## src/rtl/shift_rows_serial_if.sv

```systemverilog
// rtl/shift_rows_serial_if.sv - byte streams in and out of the ShiftRows stage
// Purpose: groups the load stream (d_in/in_valid/in_ready/inv) and the drain
//          stream (d_out/out_valid/out_ready/out_col_start/out_last).
// Modports:
//   master - upstream/downstream side (drives d_in, in_valid, inv, out_ready)
//   slave  - shift_rows_serial side (drives in_ready, d_out, out_valid, flags)
interface shift_rows_serial_if #(
   parameter int DW = 8
);
   logic [DW-1:0] d_in;
   logic          in_valid;
   logic          in_ready;
   logic          inv;
   logic [DW-1:0] d_out;
   logic          out_valid;
   logic          out_ready;
   logic          out_col_start;
   logic          out_last;

   modport master (
      output d_in, in_valid, inv, out_ready,
      input  in_ready, d_out, out_valid, out_col_start, out_last
   );

   modport slave (
      input  d_in, in_valid, inv, out_ready,
      output in_ready, d_out, out_valid, out_col_start, out_last
   );
endinterface

```

## src/rtl/shift_rows_serial.sv

```systemverilog
// rtl/shift_rows_serial.sv - byte-serial AES ShiftRows / InvShiftRows stage
// Purpose: buffers a 16-byte AES state arriving column-major, one byte per
//          cycle, and re-emits it column-major in row-shifted order.
// Ports:
//   clk  - single clock, rising edge
//   rst  - synchronous reset, active high
//   s    - shift_rows_serial_if.slave: d_in/in_valid/in_ready/inv load side,
//          d_out/out_valid/out_ready/out_col_start/out_last drain side
// Build option: SHIFT_ROWS_PINGPONG_EN selects two ping-pong banks so the
//          next block loads while the current one drains; undefined gives a
//          single bank (load, then drain, then load again).
module shift_rows_serial #(
   parameter int DW = 8
) (
   input  logic                clk,
   input  logic                rst,
   shift_rows_serial_if.slave  s
);

`ifdef SHIFT_ROWS_PINGPONG_EN
   localparam int   NB        = 2;
   localparam logic BANK_FLIP = 1'b1;
`else
   localparam int   NB        = 1;
   localparam logic BANK_FLIP = 1'b0;
`endif

   typedef enum logic {
      BANK_EMPTY = 1'b0,
      BANK_FULL  = 1'b1
   } bank_state_t;

   logic [DW-1:0] mem [NB][16];
   bank_state_t   bank_st [NB];
   logic          bank_mode [NB];
   logic [3:0]    wr_cnt;
   logic [3:0]    rd_cnt;
   logic          wr_bank;
   logic          rd_bank;

   logic          load;
   logic          drain;
   logic          out_valid_i;
   logic [DW-1:0] rd_byte;

   // Output index k = 4c + r reads the input byte at row r, column
   // (c + r) mod 4 for ShiftRows, (c - r) mod 4 for InvShiftRows.
   // The 2-bit column sum wraps naturally.
   function automatic logic [3:0] src_idx(input logic [3:0] k, input logic m);
      logic [1:0] r;
      logic [1:0] c;
      logic [1:0] sc;
      r  = k[1:0];
      c  = k[3:2];
      sc = m ? (c - r) : (c + r);
      return {sc, r};
   endfunction

   assign out_valid_i = (bank_st[rd_bank] == BANK_FULL);
   assign load        = s.in_valid && s.in_ready;
   assign drain       = out_valid_i && s.out_ready;
   assign rd_byte     = mem[rd_bank][src_idx(rd_cnt, bank_mode[rd_bank])];

   assign s.in_ready      = (bank_st[wr_bank] == BANK_EMPTY);
   assign s.out_valid     = out_valid_i;
   // d_out is forced to zero while idle so a drained bank never shows stale data
   assign s.d_out         = out_valid_i ? rd_byte : '0;
   assign s.out_col_start = out_valid_i && (rd_cnt[1:0] == 2'd0);
   assign s.out_last      = out_valid_i && (rd_cnt == 4'd15);

   always_ff @(posedge clk) begin
      if (rst) begin
         wr_cnt  <= 4'd0;
         rd_cnt  <= 4'd0;
         wr_bank <= 1'b0;
         rd_bank <= 1'b0;
         for (int b = 0; b < NB; b++) begin
            bank_st[b]   <= BANK_EMPTY;
            bank_mode[b] <= 1'b0;
            for (int i = 0; i < 16; i++) begin
               mem[b][i] <= '0;
            end
         end
      end else begin
         if (load) begin
            mem[wr_bank][wr_cnt] <= s.d_in;
            if (wr_cnt == 4'd0) begin
               bank_mode[wr_bank] <= s.inv;
            end
            wr_cnt <= wr_cnt + 4'd1;
            if (wr_cnt == 4'd15) begin
               bank_st[wr_bank] <= BANK_FULL;
               wr_bank          <= wr_bank ^ BANK_FLIP;
            end
         end
         // Load completion and drain completion hit different banks when both
         // happen together (ping-pong only), so both updates land.
         if (drain) begin
            rd_cnt <= rd_cnt + 4'd1;
            if (rd_cnt == 4'd15) begin
               bank_st[rd_bank] <= BANK_EMPTY;
               rd_bank          <= rd_bank ^ BANK_FLIP;
            end
         end
      end
   end

endmodule

```

## src/flat_wrapper.sv

```systemverilog
// flat-port wrapper written by rule: the top's interface ports become plain ports
module shift_rows_serial_flat 
#(
   parameter int DW = 8
)
  (clk, rst, s_d_in, s_in_valid, s_inv, s_out_ready, s_in_ready, s_d_out, s_out_valid, s_out_col_start, s_out_last);
  shift_rows_serial_if #(.DW(DW)) s_i ();
  input  logic clk;
  input  logic rst;
  input wire logic [$bits(s_i.d_in)-1:0] s_d_in;
  input wire logic [$bits(s_i.in_valid)-1:0] s_in_valid;
  input wire logic [$bits(s_i.inv)-1:0] s_inv;
  input wire logic [$bits(s_i.out_ready)-1:0] s_out_ready;
  output wire logic [$bits(s_i.in_ready)-1:0] s_in_ready;
  output wire logic [$bits(s_i.d_out)-1:0] s_d_out;
  output wire logic [$bits(s_i.out_valid)-1:0] s_out_valid;
  output wire logic [$bits(s_i.out_col_start)-1:0] s_out_col_start;
  output wire logic [$bits(s_i.out_last)-1:0] s_out_last;
  assign s_i.d_in = s_d_in;
  assign s_i.in_valid = s_in_valid;
  assign s_i.inv = s_inv;
  assign s_i.out_ready = s_out_ready;
  assign s_in_ready = s_i.in_ready;
  assign s_d_out = s_i.d_out;
  assign s_out_valid = s_i.out_valid;
  assign s_out_col_start = s_i.out_col_start;
  assign s_out_last = s_i.out_last;
  shift_rows_serial #(.DW(DW)) u_core (.clk(clk), .rst(rst), .s(s_i));
endmodule
```

## config.mk

```make
export PLATFORM = asap7
export DESIGN_NAME = shift_rows_serial_flat
export DESIGN_NICKNAME = d
export VERILOG_FILES = /design/src/rtl/shift_rows_serial_if.sv /design/src/rtl/shift_rows_serial.sv /design/src/flat_wrapper.sv
export SDC_FILE = /design/constraint.sdc
export NUM_CORES = 1
export LEC_CHECK = 0
export ABC_CLOCK_PERIOD_IN_PS = 240
export BUFFER_PORTS_ARGS = -buffer_cell BUFx4_ASAP7_75t_R
export CAP_MARGIN = 20
export CORE_MARGIN = 2
export CORE_UTILIZATION = 23
export CORNER = BC
export CTS_CLUSTER_DIAMETER = 15
export DETAILED_ROUTE_END_ITERATION = 8
export PLACE_DENSITY_LB_ADDON = 0.15
export SYNTH_ARGS = -nofsm -noshare
export SYNTH_HDL_FRONTEND = slang
export SYNTH_SLANG_ARGS = --single-unit
```

## constraint.sdc

```tcl
# times in ps, capacitances in fF
create_clock -name clk -period 240 [get_ports clk]
set_input_delay 72 -clock clk [delete_from_list [all_inputs] [get_ports clk]]
set_output_delay 72 -clock clk [all_outputs]
set_load 5 [all_outputs]
```

=== Word level (Yosys, flattened, before mapping) ===
Memories as Yosys holds them, arrays and structs flattened.
Index checks and enable logic that the tools add are counted.

* Equal/unequal tests: 2
* Bitwise gates (word level): 3
* Reduce and logical (&&, ||, !) cells: 11
* Magnitude comparators: 3
* Add/sub/neg operators: 4
* Mux-type cells: 32

{| class="wikitable"
|+ Operator list
! kind !! number
|-
| $mux W128 || 3
|-
| $reduce_or A128 Y1 || 1
|-
| $bmux W8 S4 || 1
|-
| $demux W8 S4 || 1
|-
| $mux W8 || 4
|-
| $mux W1 || 22
|-
| $ge A5 B5 Y1 const B || 2
|-
| $not A4 Y5 || 2
|-
| $add A4 B1 Y4 const B || 2
|-
| $eq A4 B4 Y1 const B || 2
|-
| $logic_and A1 B1 Y1 || 5
|-
| $lt A5 B1 Y1 const B || 1
|-
| $logic_not A4 Y1 || 1
|-
| $reduce_or A1 Y1 || 3
|-
| $add A2 B2 Y2 || 1
|-
| $logic_not A2 Y1 || 1
|-
| $mux W2 || 1
|-
| $sub A2 B2 Y2 || 1
|-
| $not A1 Y1 || 1
|}

* Output and inout port bits: 12
* Register bits: 8
* Memories: 3
* Input bits: 13
* Logic and storage cells: 60
* Memory bits (writable): 130

{| class="wikitable"
|+ Memories
! memory !! depth !! width !! read ports !! clocked after memory_dff !! write ports !! RTL line !! source
|-
| u_core.mem || 1 || 128 || 1 || 0 || 16 || shift_rows_serial.sv:33 || <nowiki>logic [DW-1:0] mem [NB][16];</nowiki>
|-
| u_core.bank_mode || 1 || 1 || 1 || 0 || 1 || shift_rows_serial.sv:35 || <nowiki>logic bank_mode [NB];</nowiki>
|-
| u_core.bank_st || 1 || 1 || 1 || 0 || 1 || shift_rows_serial.sv:34 || <nowiki>bank_state_t bank_st [NB];</nowiki>
|}

=== Logic depth before layout (Yosys ltp) ===
Gate-level depths: netlist of run 1.
An unclocked memory read counts as a cell.

* Depth in word-level cells: 9
* Mapped depth: 8
* Mapped depth without buffers: 5

=== Worst setup path after synthesis of run 1 ===
OpenSTA, ideal clock, no wires.

* Kind: reg-to-output
* Start: register u_core.rd_cnt[0]
* End: output port s_d_out[5]
* Stages on the path, launching flop included: 7
* Path slack: -8.4 ps
* Buffers on the path: 1
* Arrival: 176.4 ps
* Data required time: 168.0 ps
* Cells stage by stage: DFFHQNx1 -> INVx1 -> NOR2x1 -> BUFx2 -> AO33x2 -> OA21x2 -> OA21x2

* Longest elaborated chain between the ends: 7
* Elaborated cells between the ends (all ways): 8
* Those cells by class: add/sub (2); mux (5); bitwise (1)

{| class="wikitable"
|+ Ends and longest elaborated chain
! element !! RTL line !! source
|-
| start, declared || shift_rows_serial.sv:37 || <nowiki>logic [3:0] rd_cnt;</nowiki>
|-
| start signal, assigned || shift_rows_serial.sv:99 || <nowiki>rd_cnt <= rd_cnt + 4'd1;</nowiki>
|-
| $add A2 B2 Y2 / $sub A2 B2 Y2 (equally long branches) || shift_rows_serial.sv:55 || <nowiki>sc = m ? (c - r) : (c + r);</nowiki>
|-
| $mux W2 || shift_rows_serial.sv:55 ||
|-
| $not A4 Y5 (implied by the code) * || shift_rows_serial.sv:62 || <nowiki>assign rd_byte = mem[rd_bank][src_idx(rd_cnt, bank_mode[rd_bank])];</nowiki>
|-
| $bmux W8 S4 * || shift_rows_serial.sv:62 ||
|-
| $mux W8 (implied by the code) * (2 in series) || shift_rows_serial.sv:62 ||
|-
| $mux W8 * || shift_rows_serial.sv:67 || <nowiki>assign s.d_out = out_valid_i ? rd_byte : '0;</nowiki>
|-
| end, declared || flat_wrapper.sv:15 || <nowiki>output wire logic [$bits(s_i.d_out)-1:0] s_d_out;</nowiki>
|}

Mark *: on every way between the ends. The rest lies on a longest branch, timed or not. The select of a mux whose other input is x is not followed.

=== Worst setup path after layout of run 1 ===
* Start: register u_core.rd_cnt[1]
* End: output port s_d_out[7]

Same word-level chain as after synthesis.

==> impl_metrics.json, run 1 <==
{
  "hold_path_end": "u_core.bank_mode[0]$_DFFE_PP_",
  "hp-start": "s_inv",
  "routedWlPerCell_um": 2.80,
  "dr.pass1.iters": 4,
  "synthesis.nets": 642,
  "max_freq_ghz": 3.12,
  "cp.arrival_ps": 248,
  "yosys_warnings": 1,
  "gp_congestion": 0.565,
  "hold_violations": 0,
  "drt_wl_total_um": 2380,
  "pre_cts_slack_ps": -21.2,
  "dpl-instance-area_um2": 102,
  "start_kind": "flip-flop",
  "cp_max_fo": 8,
  "dp.cells": 811,
  "grt_max_degree": 34,
  "numCtsBuffers": 17,
  "numPortBuffers": 24,
  "grt_pass1_vias": 5801,
  "vias_per_cell": 7.33,
  "synth_cells": 629,
  "relSlewSlack_pct": 69.4,
  "ys_seq_area_share_pct": 42.8,
  "finish.net_count": 702,
  "die_area_um2": 586,
  "clock_latency_ps": 65,
  "ys_seq_elements": 138,
  "layout_setup_ws_ps": -80.2,
  "ys_types": 30,
  "drv_slew": 0,
  "coreArea_um2": 402,
  "worstPathRequired_ps": 168,
  "utilization_pct": 27.1,
  "r2r_end": "u_core.mem[0][25]$_SDFFE_PP0P_",
  "pwr_density_cell_nw_per_um2": 18200,
  "critical_path_class": "reg2out",
  "holdCritPathClass": "in2reg",
  "finalInstanceArea_um2": 109,
  "clk_pin_slew_worst_paths_ps": 12,
  "cts.sinks": 138,
  "setup_tns_ps": -768,
  "worstMarginPinSlew_ps": 97.8,
  "initial_core_util_pct": 23.4,
  "grt_setup_unrepaired": "true",
  "cts_tree": "done",
  "finalCritPeriodShare_pct": 133,
  "gr-usage-all-layers_pct": 4.88,
  "htreeDepth": 4,
  "n_antenna_cell": 0,
  "r2r_slack_ps": 27,
  "vias": 6230,
  "grt_pass1_wl_um": 3510,
  "setup_viol": 10,
  "hpwlAfterDp_um": 1830,
  "final_cells": 850,
  "p_leak_uw": 0.0769,
  "area_delta_synth_final_pct": 16.0,
  "first_iter_violations": 237,
  "ctsLongestPathBuffers": 2,
  "clock-root-buffer": "BUFx4",
  "r2r-start": "u_core.bank_st[0]$_SDFFCE_PP0P_",
  "syn_area_um2": 94.0,
  "cap_violations": 0,
  "pin_count": 25,
  "vdd_ir_drop_max_uv": 5180,
  "num_rows": 74,
  "ff2ff_path_depth": 6,
  "violations": "negative setup slack",
  "dieWidth_um": 24.2,
  "end_kind": "primary output",
  "grt_overflow_total": 0,
  "period_minus_slack_ps": 320,
  "drive_gt1_share_pct": 35.8,
  "outcome": "complete, but fails checks",
  "antenna_left": 0,
  "die_y_um": 24.2,
  "avgSynthCellArea_um2": 0.149,
  "finClkSkew_ps": 6.23,
  "cts_hold_buffers": 0,
  "drc": 0,
  "min_path_cells": 2
}
==> cell type report <==
class	count	area (um^2)
well taps	148	4.32
repair buffers	96	10.5
fillers	1698	293
clock inverters	6	0.525
multi-input cells	419	47.3
flip-flops and latches	138	40.3
clock buffers	26	5.21
inverters	17	0.860
==> how the worst max path moves through the flow <==
stage | start | endpoint | slack (ps)
4_1_cts | u_core.rd_cnt[1]$_SDFFE_PP0P_ | s_d_out[2] | -82
3_3_place_gp | u_core.rd_cnt[1]$_SDFFE_PP0P_ | s_d_out[1] | -21
3_5_place_dp | u_core.rd_cnt[2]$_SDFFE_PP0P_ | s_d_out[2] | -21
6_report | u_core.rd_cnt[1]$_SDFFE_PP0P_ | s_d_out[7] | -80
2_1_floorplan | u_core.rd_cnt[1]$_SDFFE_PP0P_ | s_d_out[7] | 0.9
5_1_grt | u_core.rd_cnt[1]$_SDFFE_PP0P_ | s_d_out[1] | -89
==> sequential cells by signal, indices dropped and copies added, names as in the netlist <==
name,cells
u_core.bank_mode,1
u_core.bank_st,1
u_core.mem,128
u_core.rd_cnt,4
u_core.wr_cnt,4
==> worst max-delay path, stage by stage, from the launching register on <==
cell and delay, ps:
DFFHQNx2 49, BUFx6f 18, XNOR2x2 29, XOR2x2 33
OA21x2 19, OA21x2 18, BUFx6f 15
==> cell usage after synthesis (all sizes together) <==
library cell	instances	area, um^2
XNOR2	3	0.481
OA211	16	1.87
OA21	35	3.57
AO32	8	0.933
AND3	7	0.612
NOR2	4	0.467
INV	17	0.802
XOR2	3	0.481
AND2	5	0.437
AO33	24	3.50
OR2	10	0.962
OR5	2	0.233
OAI21	10	1.17
OR3	13	1.14
OR4	9	0.933
BUF	55	5.63
AO21	1	0.0875
AND5	1	0.117
DFFHQN	138	40.2
AOI22	104	15.2
NAND2	164	15.2
==> stage by stage <==
step	power (uW)	hold slack (ps)
after floorplan	996	34.5
after global placement	1020	35.2
after detailed placement	1020	35.5
after CTS	2000	27.2
after global routing	2030	24.7
final	1990	27.4
==> logic make-up (layout without fill, tap and decap cells) <==
logic type	count (synthesis)	count (layout)	synth area share, %
simple gates	215	215	21.3
compound gates	198	198	28.0
flops	138	138	42.8
buf+inv	72	145	6.84
xor+xnor	6	6	1.02
==> routing by layer <==
metal | part of all wire (%) | wire length, um | vias to the layer above | GRT usage [%]
M7 | 0 | 0 | - | 0
M6 | 0 | 0 | 0 | 0
M5 | 1.3 | 32 | 0 | 0.934
M4 | 5.6 | 134 | 25 | 1.51
M3 | 48 | 1150 | 230 | 9.40
M2 | 45 | 1060 | 3576 | 11.8
M1 | - | - | 2399 | -
==> where the power goes <==
part	switching, uW	leakage, uW	internal, uW
clock	374	0.00532	616
sequential	9.89	0.0229	882
combinational	67.6	0.0486	35.7
total	452	0.0769	1530
==> layout by cell type (no fill, tap or decap) <==
cell      netlist  layout
BUFx6f         15      33
NOR2x2          2       2
OR2x6           1       1
OR2x2           9       9
AOI22x1       104     104
OA211x2        16      16
BUFx24          0       2
XNOR2x2         3       3
AO33x2         24      24
NOR2x1          2       2
BUFx4f          5       3
OA21x2         35      35
XOR2x2          3       3
OR4x1           8       8
AO21x1          1       1
INVx1          13      11
INVx2           4       4
INVx6           0       2
DFFHQNx2        0       4
INVx3           0       6
AO32x1          8       8
DFFHQNx1      138     134
AND3x1          7       7
BUFx3          18      49
BUFx2          16       2
OR3x1          13      13
OAI21x1        10      10
OR5x1           2       2
AND5x1          1       1
BUFx12          0       2
AND2x2          5       5
NAND2x2        14      14
BUFx10          0      16
BUFx4           0      15
NAND2x1       150     150
OR4x2           1       1
==> timing repair <==
| action | CTS | global route |
|---|---|---|
| setup endpoints to repair | 11 | 10 |
| gates cloned | 0 | 0 |
| hold endpoints to repair | 0 | 0 |
| setup buffers | 6 | 2 |
| gates resized for setup | 27 | 2 |
| pin swaps | 4 | 1 |
Note: power is estimated with default switching activity, not from simulation.
==> run 2, diff against run 1 <==
Settings changed: CTS_CLUSTER_SIZE from default to 14, SETUP_SLACK_MARGIN from default to 30.0.
==> impl_metrics.json, run 2 (synthesis gave the netlist of run 1 again) <==
{
  "routedWlPerCell_um": 3.11,
  "vias": 6425,
  "finish.net_count": 705,
  "pwr_density_cell_nw_per_um2": 17800,
  "finClkSkew_ps": 4.51,
  "final_cell_mix": "145 x NAND2x1, 134 x DFFHQNx1, 104 x AOI22x1",
  "p_total_uw": 1980,
  "grt_max_degree": 27,
  "area_delta_synth_final_pct": 18.5,
  "end_kind": "primary output",
  "numPortBuffers": 24,
  "initial_core_util_pct": 23.4,
  "cap_violations": 0,
  "clk_pin_slew_worst_paths_ps": 12,
  "drv_slew": 0,
  "max_freq_ghz": 3.03,
  "cp_cell_sequence": "BUFx6f, BUFx12f, BUFx12f, NAND2x1, AO33x2, OA21x2, OA21x2, BUFx6f",
  "setup_viol": 10,
  "hpwlAfterDp_um": 1950,
  "finalCritPeriodShare_pct": 138,
  "relSlewSlack_pct": 80.8,
  "grt_overflow_total": 0,
  "pin_count": 25,
  "cpPeakStageDelay_ps": 45,
  "grt_pass1_vias": 5875,
  "ctsLongestPathBuffers": 2,
  "utilization_pct": 27.7,
  "die_area_um2": 586,
  "holdCritPathClass": "in2reg",
  "n_antenna_cell": 0,
  "clock_latency_ps": 63,
  "dieWidth_um": 24.2,
  "outcome": "complete, but fails checks",
  "largest_reg_flops": 128,
  "start_kind": "flip-flop",
  "htreeDepth": 4,
  "gr-usage-all-layers_pct": 5.45,
  "period_minus_slack_ps": 330,
  "drt_wl_total_um": 2650,
  "whs_ps": 31.6,
  "setup_tns_ps": -745,
  "violations": "negative setup slack",
  "hold_violations": 0,
  "coreArea_um2": 402,
  "worstPathRequired_ps": 168,
  "drive_gt1_share_pct": 37.0,
  "final_common_cell": "NAND2x1",
  "cp_max_fo": 7,
  "slowest_stage": "DFFHQNx2",
  "cts_tree": "done",
  "worstMarginPinSlew_ps": 61.4,
  "gp_congestion": 0.568,
  "top_regs": "u_core.mem (128), u_core.rd_cnt (4), u_core.wr_cnt (4)",
  "cts.sinks": 138,
  "grt_setup_unrepaired": "true",
  "numCtsBuffers": 17,
  "num_rows": 74,
  "vdd_ir_drop_max_uv": 6240,
  "die_y_um": 24.2,
  "r2r_slack_ps": 35,
  "first_iter_violations": 149,
  "layout_setup_ws_ps": -90.3,
  "p_leak_uw": 0.0818,
  "dr.pass1.iters": 4,
  "clock-root-buffer": "BUFx4",
  "cp.arrival_ps": 258,
  "grt_pass1_wl_um": 3830,
  "critical_path_class": "reg2out",
  "top_register": "u_core.mem",
  "drc": 0,
  "vias_per_cell": 7.53,
  "antenna_left": 0,
  "nFillCells": 1717
}
[run 2: metal layers]
layer	vias to the layer above	wire length, um	global-route usage, %	share of wire, %
M2	3729	1140	12.9	43
M3	256	1300	10.9	49
M5	0	37	0.988	1.4
M4	35	166	1.63	6.3
M1	2405	-	-	-
M6	0	0	0	0
M7	-	0	0	0
[run 2: path summary, 6_finish.rpt]
kind	startpoint	end	depth (start not counted)
worst min register to register	u_core.mem[0][62]$_SDFFE_PP0P_	u_core.mem[0][62]$_SDFFE_PP0P_	1
worst max register to register	u_core.bank_st[0]$_SDFFCE_PP0P_	u_core.mem[0][27]$_SDFFE_PP0P_	6
worst min-delay path	s_inv	u_core.bank_mode[0]$_DFFE_PP_	2
worst max-delay path	u_core.rd_cnt[1]$_SDFFE_PP0P_	s_d_out[3]	8
[run 2: cell type report]
type                    instances  area (um^2)  share of cell area, %
multi-input cells             419         47.7                   42.8
inverters                      17        0.948                  0.851
well taps                     148         4.32                   3.87
repair buffers                 98         12.4                   11.1
repair inverters                1       0.0875                 0.0785
clock buffers                  25         5.04                   4.53
flip-flops and latches        138         40.3                   36.2
clock inverters                 7        0.583                  0.524
[run 2: report_power, final]
part / switching, uW / internal, uW
sequential: 10.8 / 882
combinational: 68.3 / 36.0
clock: 378 / 602
total: 457 / 1520
[run 2: metrics by stage]
stage | cells | area (um^2) | setup WS, ps
global placement | 810 | 102 | -26.1
detailed placement | 810 | 102 | -26.5
floorplan | 629 | 95.0 | 3.11
global route | 853 | 111 | -97.1
finish | 853 | 111 | -90.3
CTS | 853 | 111 | -88.7
[run 2: critical path, delay by kind of cell, from the launching register on]
| family | cells | cell delay (ps) |
|---|---|---|
| flip-flops | 1 | 45 |
| buffers and inverters | 4 | 67 |
| AND/OR/NAND/NOR | 1 | 6 |
| AO/OA/AOI/OAI | 3 | 68 |
[run 2: repair_timing]
action                     in CTS  in global routing
gates resized for setup        57                  6
setup endpoints to repair      12                 17
pin swaps                      14                  9
cloned                          3                  0
hold buffers                    0                  0
setup buffers                   8                  0
==> run 3, diff against run 2 <==
Settings changed: ABC_AREA from default to 1.
==> impl_metrics.json, run 3 <==
{
  "coreArea_um2": 458,
  "routedWlPerCell_um": 2.78,
  "cap_violations": 0,
  "layout_setup_ws_ps": -84.4,
  "ys_seq_elements": 138,
  "hpwlAfterDp_um": 2140,
  "drc": 0,
  "finish.net_count": 900,
  "vdd_ir_drop_max_uv": 6070,
  "synth_most_common_cell": "DFFHQNx1",
  "period_minus_slack_ps": 324,
  "final_cells": 1057,
  "num_rows": 79,
  "critPathBufInv": 3,
  "dr.pass1.iters": 2,
  "clock-root-buffer": "BUFx8",
  "synthesis.nets": 810,
  "antenna_left": 0,
  "final_common_cell": "DFFHQNx1",
  "cp.arrival_ps": 252,
  "end_kind": "primary output",
  "start_kind": "flip-flop",
  "grt_pass1_vias": 6331,
  "vias": 7130,
  "slowest_stage": "DFFHQNx2",
  "outcome": "complete, but fails checks",
  "yosys-top-cells-count": "138 x DFFHQNx1, 126 x NAND2x1, 100 x INVx1, 96 x AOI22x1, 76 x AOI21x1",
  "grt_overflow_total": 0,
  "htreeDepth": 4,
  "wl_m2_um": 1450,
  "ctsLongestPathBuffers": 2,
  "ys_types": 30,
  "finClkSkew_ps": 11.2,
  "dpl-instance-area_um2": 117,
  "p_leak_uw": 0.0939,
  "violations": "negative setup slack",
  "cpPeakStageDelay_ps": 43,
  "grt_pass1_wl_um": 4160,
  "grt_setup_unrepaired": "true",
  "relSlewSlack_pct": 76.2,
  "die_area_um2": 652,
  "largest_reg_flops": 128,
  "critical_path_class": "reg2out",
  "finalCritPeriodShare_pct": 135,
  "n_antenna_cell": 0,
  "numPortBuffers": 24,
  "ys_seq_area_share_pct": 37.7,
  "cts_tree": "done",
  "p_total_uw": 2330,
  "grt_max_degree": 28,
  "pin_count": 25,
  "cts_hold_buffers": 0,
  "top_regs": "u_core.mem (128), u_core.rd_cnt (4), u_core.wr_cnt (4)",
  "gr-usage-all-layers_pct": 5.50,
  "cts.sinks": 138,
  "vias_per_cell": 6.75,
  "async_flop_share_pct": 0,
  "clock_latency_ps": 65,
  "dieWidth_um": 25.5,
  "holdCritPathClass": "in2reg",
  "syn_area_um2": 107,
  "crit_family": "simple AND/OR/NAND/NOR gates",
  "synth.area.top_cells": "DFFHQNx1 38%, AOI22x1 13%, NAND2x1 10%",
  "synth_top_area_share_pct": 37.7,
  "area_delta_synth_final_pct": 21.4,
  "wl_m4_um": 130,
  "max_freq_ghz": 3.08,
  "synth_cells": 797,
  "setup_viol": 10,
  "initial_core_util_pct": 23.3,
  "drive_gt1_share_pct": 31.8,
  "top_register": "u_core.mem",
  "cp_cell_sequence": "BUFx6f, BUFx6f, OR2x2, AOI21x1, OAI21x1, NAND2x1, NOR2x2, NOR2x2, BUFx6f",
  "numCtsBuffers": 17,
  "drt_wl_total_um": 2940,
  "wl_m3_um": 1300,
  "gp_congestion": 0.546,
  "yosys_warnings": 1,
  "first_iter_violations": 113,
  "dp.cells": 1004,
  "yosysTopAreaCell": "DFFHQNx1",
  "ys.flop_type": "DFFHQNx1",
  "final_cell_mix": "136 x DFFHQNx1, 117 x NAND2x1, 98 x INVx1",
  "r2r_slack_ps": 29,
  "pwr_density_cell_nw_per_um2": 18000,
  "die_y_um": 25.5,
  "finalInstanceArea_um2": 130,
  "cp_max_fo": 27,
  "avgSynthCellArea_um2": 0.134,
  "worstPathRequired_ps": 168,
  "hold_violations": 0,
  "path_common_cell": "BUFx6f",
  "clk_pin_slew_worst_paths_ps": 9,
  "drv_slew": 0,
  "worstMarginPinSlew_ps": 76.1
}
## run 3: cell count changes after synthesis, sizes merged, moves of 9 or more
cell   before  now
OAI21      10   64
AOI21       0   76
INV        17  112
NOR2        4   26
NAND2     164  153
AO33       24    0
OA211      16    0
BUF        55   44
OA21       35   21
OR3        13    0
OR2        10   32
AND3        7   19
OR4         9    0
## run 3: path summary, 6_finish.rpt
check / from / to / depth (start not counted)
worst min register to register: u_core.mem[0][122]$_SDFFCE_PN0P_ / u_core.mem[0][122]$_SDFFCE_PN0P_ / 1
worst max-delay path: u_core.rd_cnt[0]$_SDFFE_PP0P_ / s_d_out[7] / 9
worst min-delay path: s_d_in[1] / u_core.mem[0][65]$_SDFFE_PP0P_ / 2
worst max register to register: u_core.bank_st[0]$_SDFFCE_PP0P_ / u_core.mem[0][28]$_SDFFE_PP0P_ / 8
## run 3: cell type report
| class | instances | area (um^2) |
|---|---|---|
| fillers | 2109 | 329 |
| multi-input cells | 505 | 58.5 |
| flip-flops and latches | 138 | 40.3 |
| repair buffers | 113 | 13.2 |
| clock buffers | 29 | 7.60 |
| inverters | 112 | 5.32 |
| well taps | 158 | 4.61 |
| clock inverters | 2 | 0.146 |
## run 3: cells by family after synthesis
group	count (synthesis)	share of synthesized area, %
xor+xnor	4	0.615
flops	138	37.7
buf+inv	156	8.85
simple gates	236	21.9
compound gates	263	31.0
## run 3: layer usage
layer,share of wire [%],global-route usage [%],up-vias
M1,-,-,2807
M2,49,14.0,4103
M3,44,9.69,194
M4,4.4,1.76,26
M5,1.7,1.50,0
M6,0,0,0
M7,0,0,-
## run 3: report_power, final
group          switching [uW]  total (uW)  internal, uW
clock network             410        1320           906
logic                    83.3         126          43.2
registers                7.06         890           883
total                     501        2330          1830
## run 3: metrics by stage
step	util [%]	worst slack (ps)	TNS [ps]	hold WS, ps
finish	28.3	-84.4	-716	27.7
global route	28.3	-93.0	-807	22.6
CTS	27.6	-88.4	-765	25.5
detailed placement	25.5	-33.0	-253	35.4
global placement	25.5	-33.2	-253	34.9
floorplan	-	-5.52	-44.1	34.1
## run 3: worst reg2reg max path: stages (launching register included)
cell and delay (ps):
DFFHQNx2 49, BUFx6f 19, BUFx6f 14, AND2x6 19, AND3x4 20, BUFx6f 15, NAND2x2 14, NAND2x2 24
AOI22x1 20
## run 3: what timing repair did
| item | 4_1_cts | 5_1_grt |
|---|---|---|
| resized for setup | 41 | 28 |
| pin swaps | 21 | 46 |
| endpoints found under the hold margin | 0 | 0 |
| cloned | 0 | 6 |
| setup buffers | 4 | 12 |
| endpoints found under the setup margin | 12 | 67 |
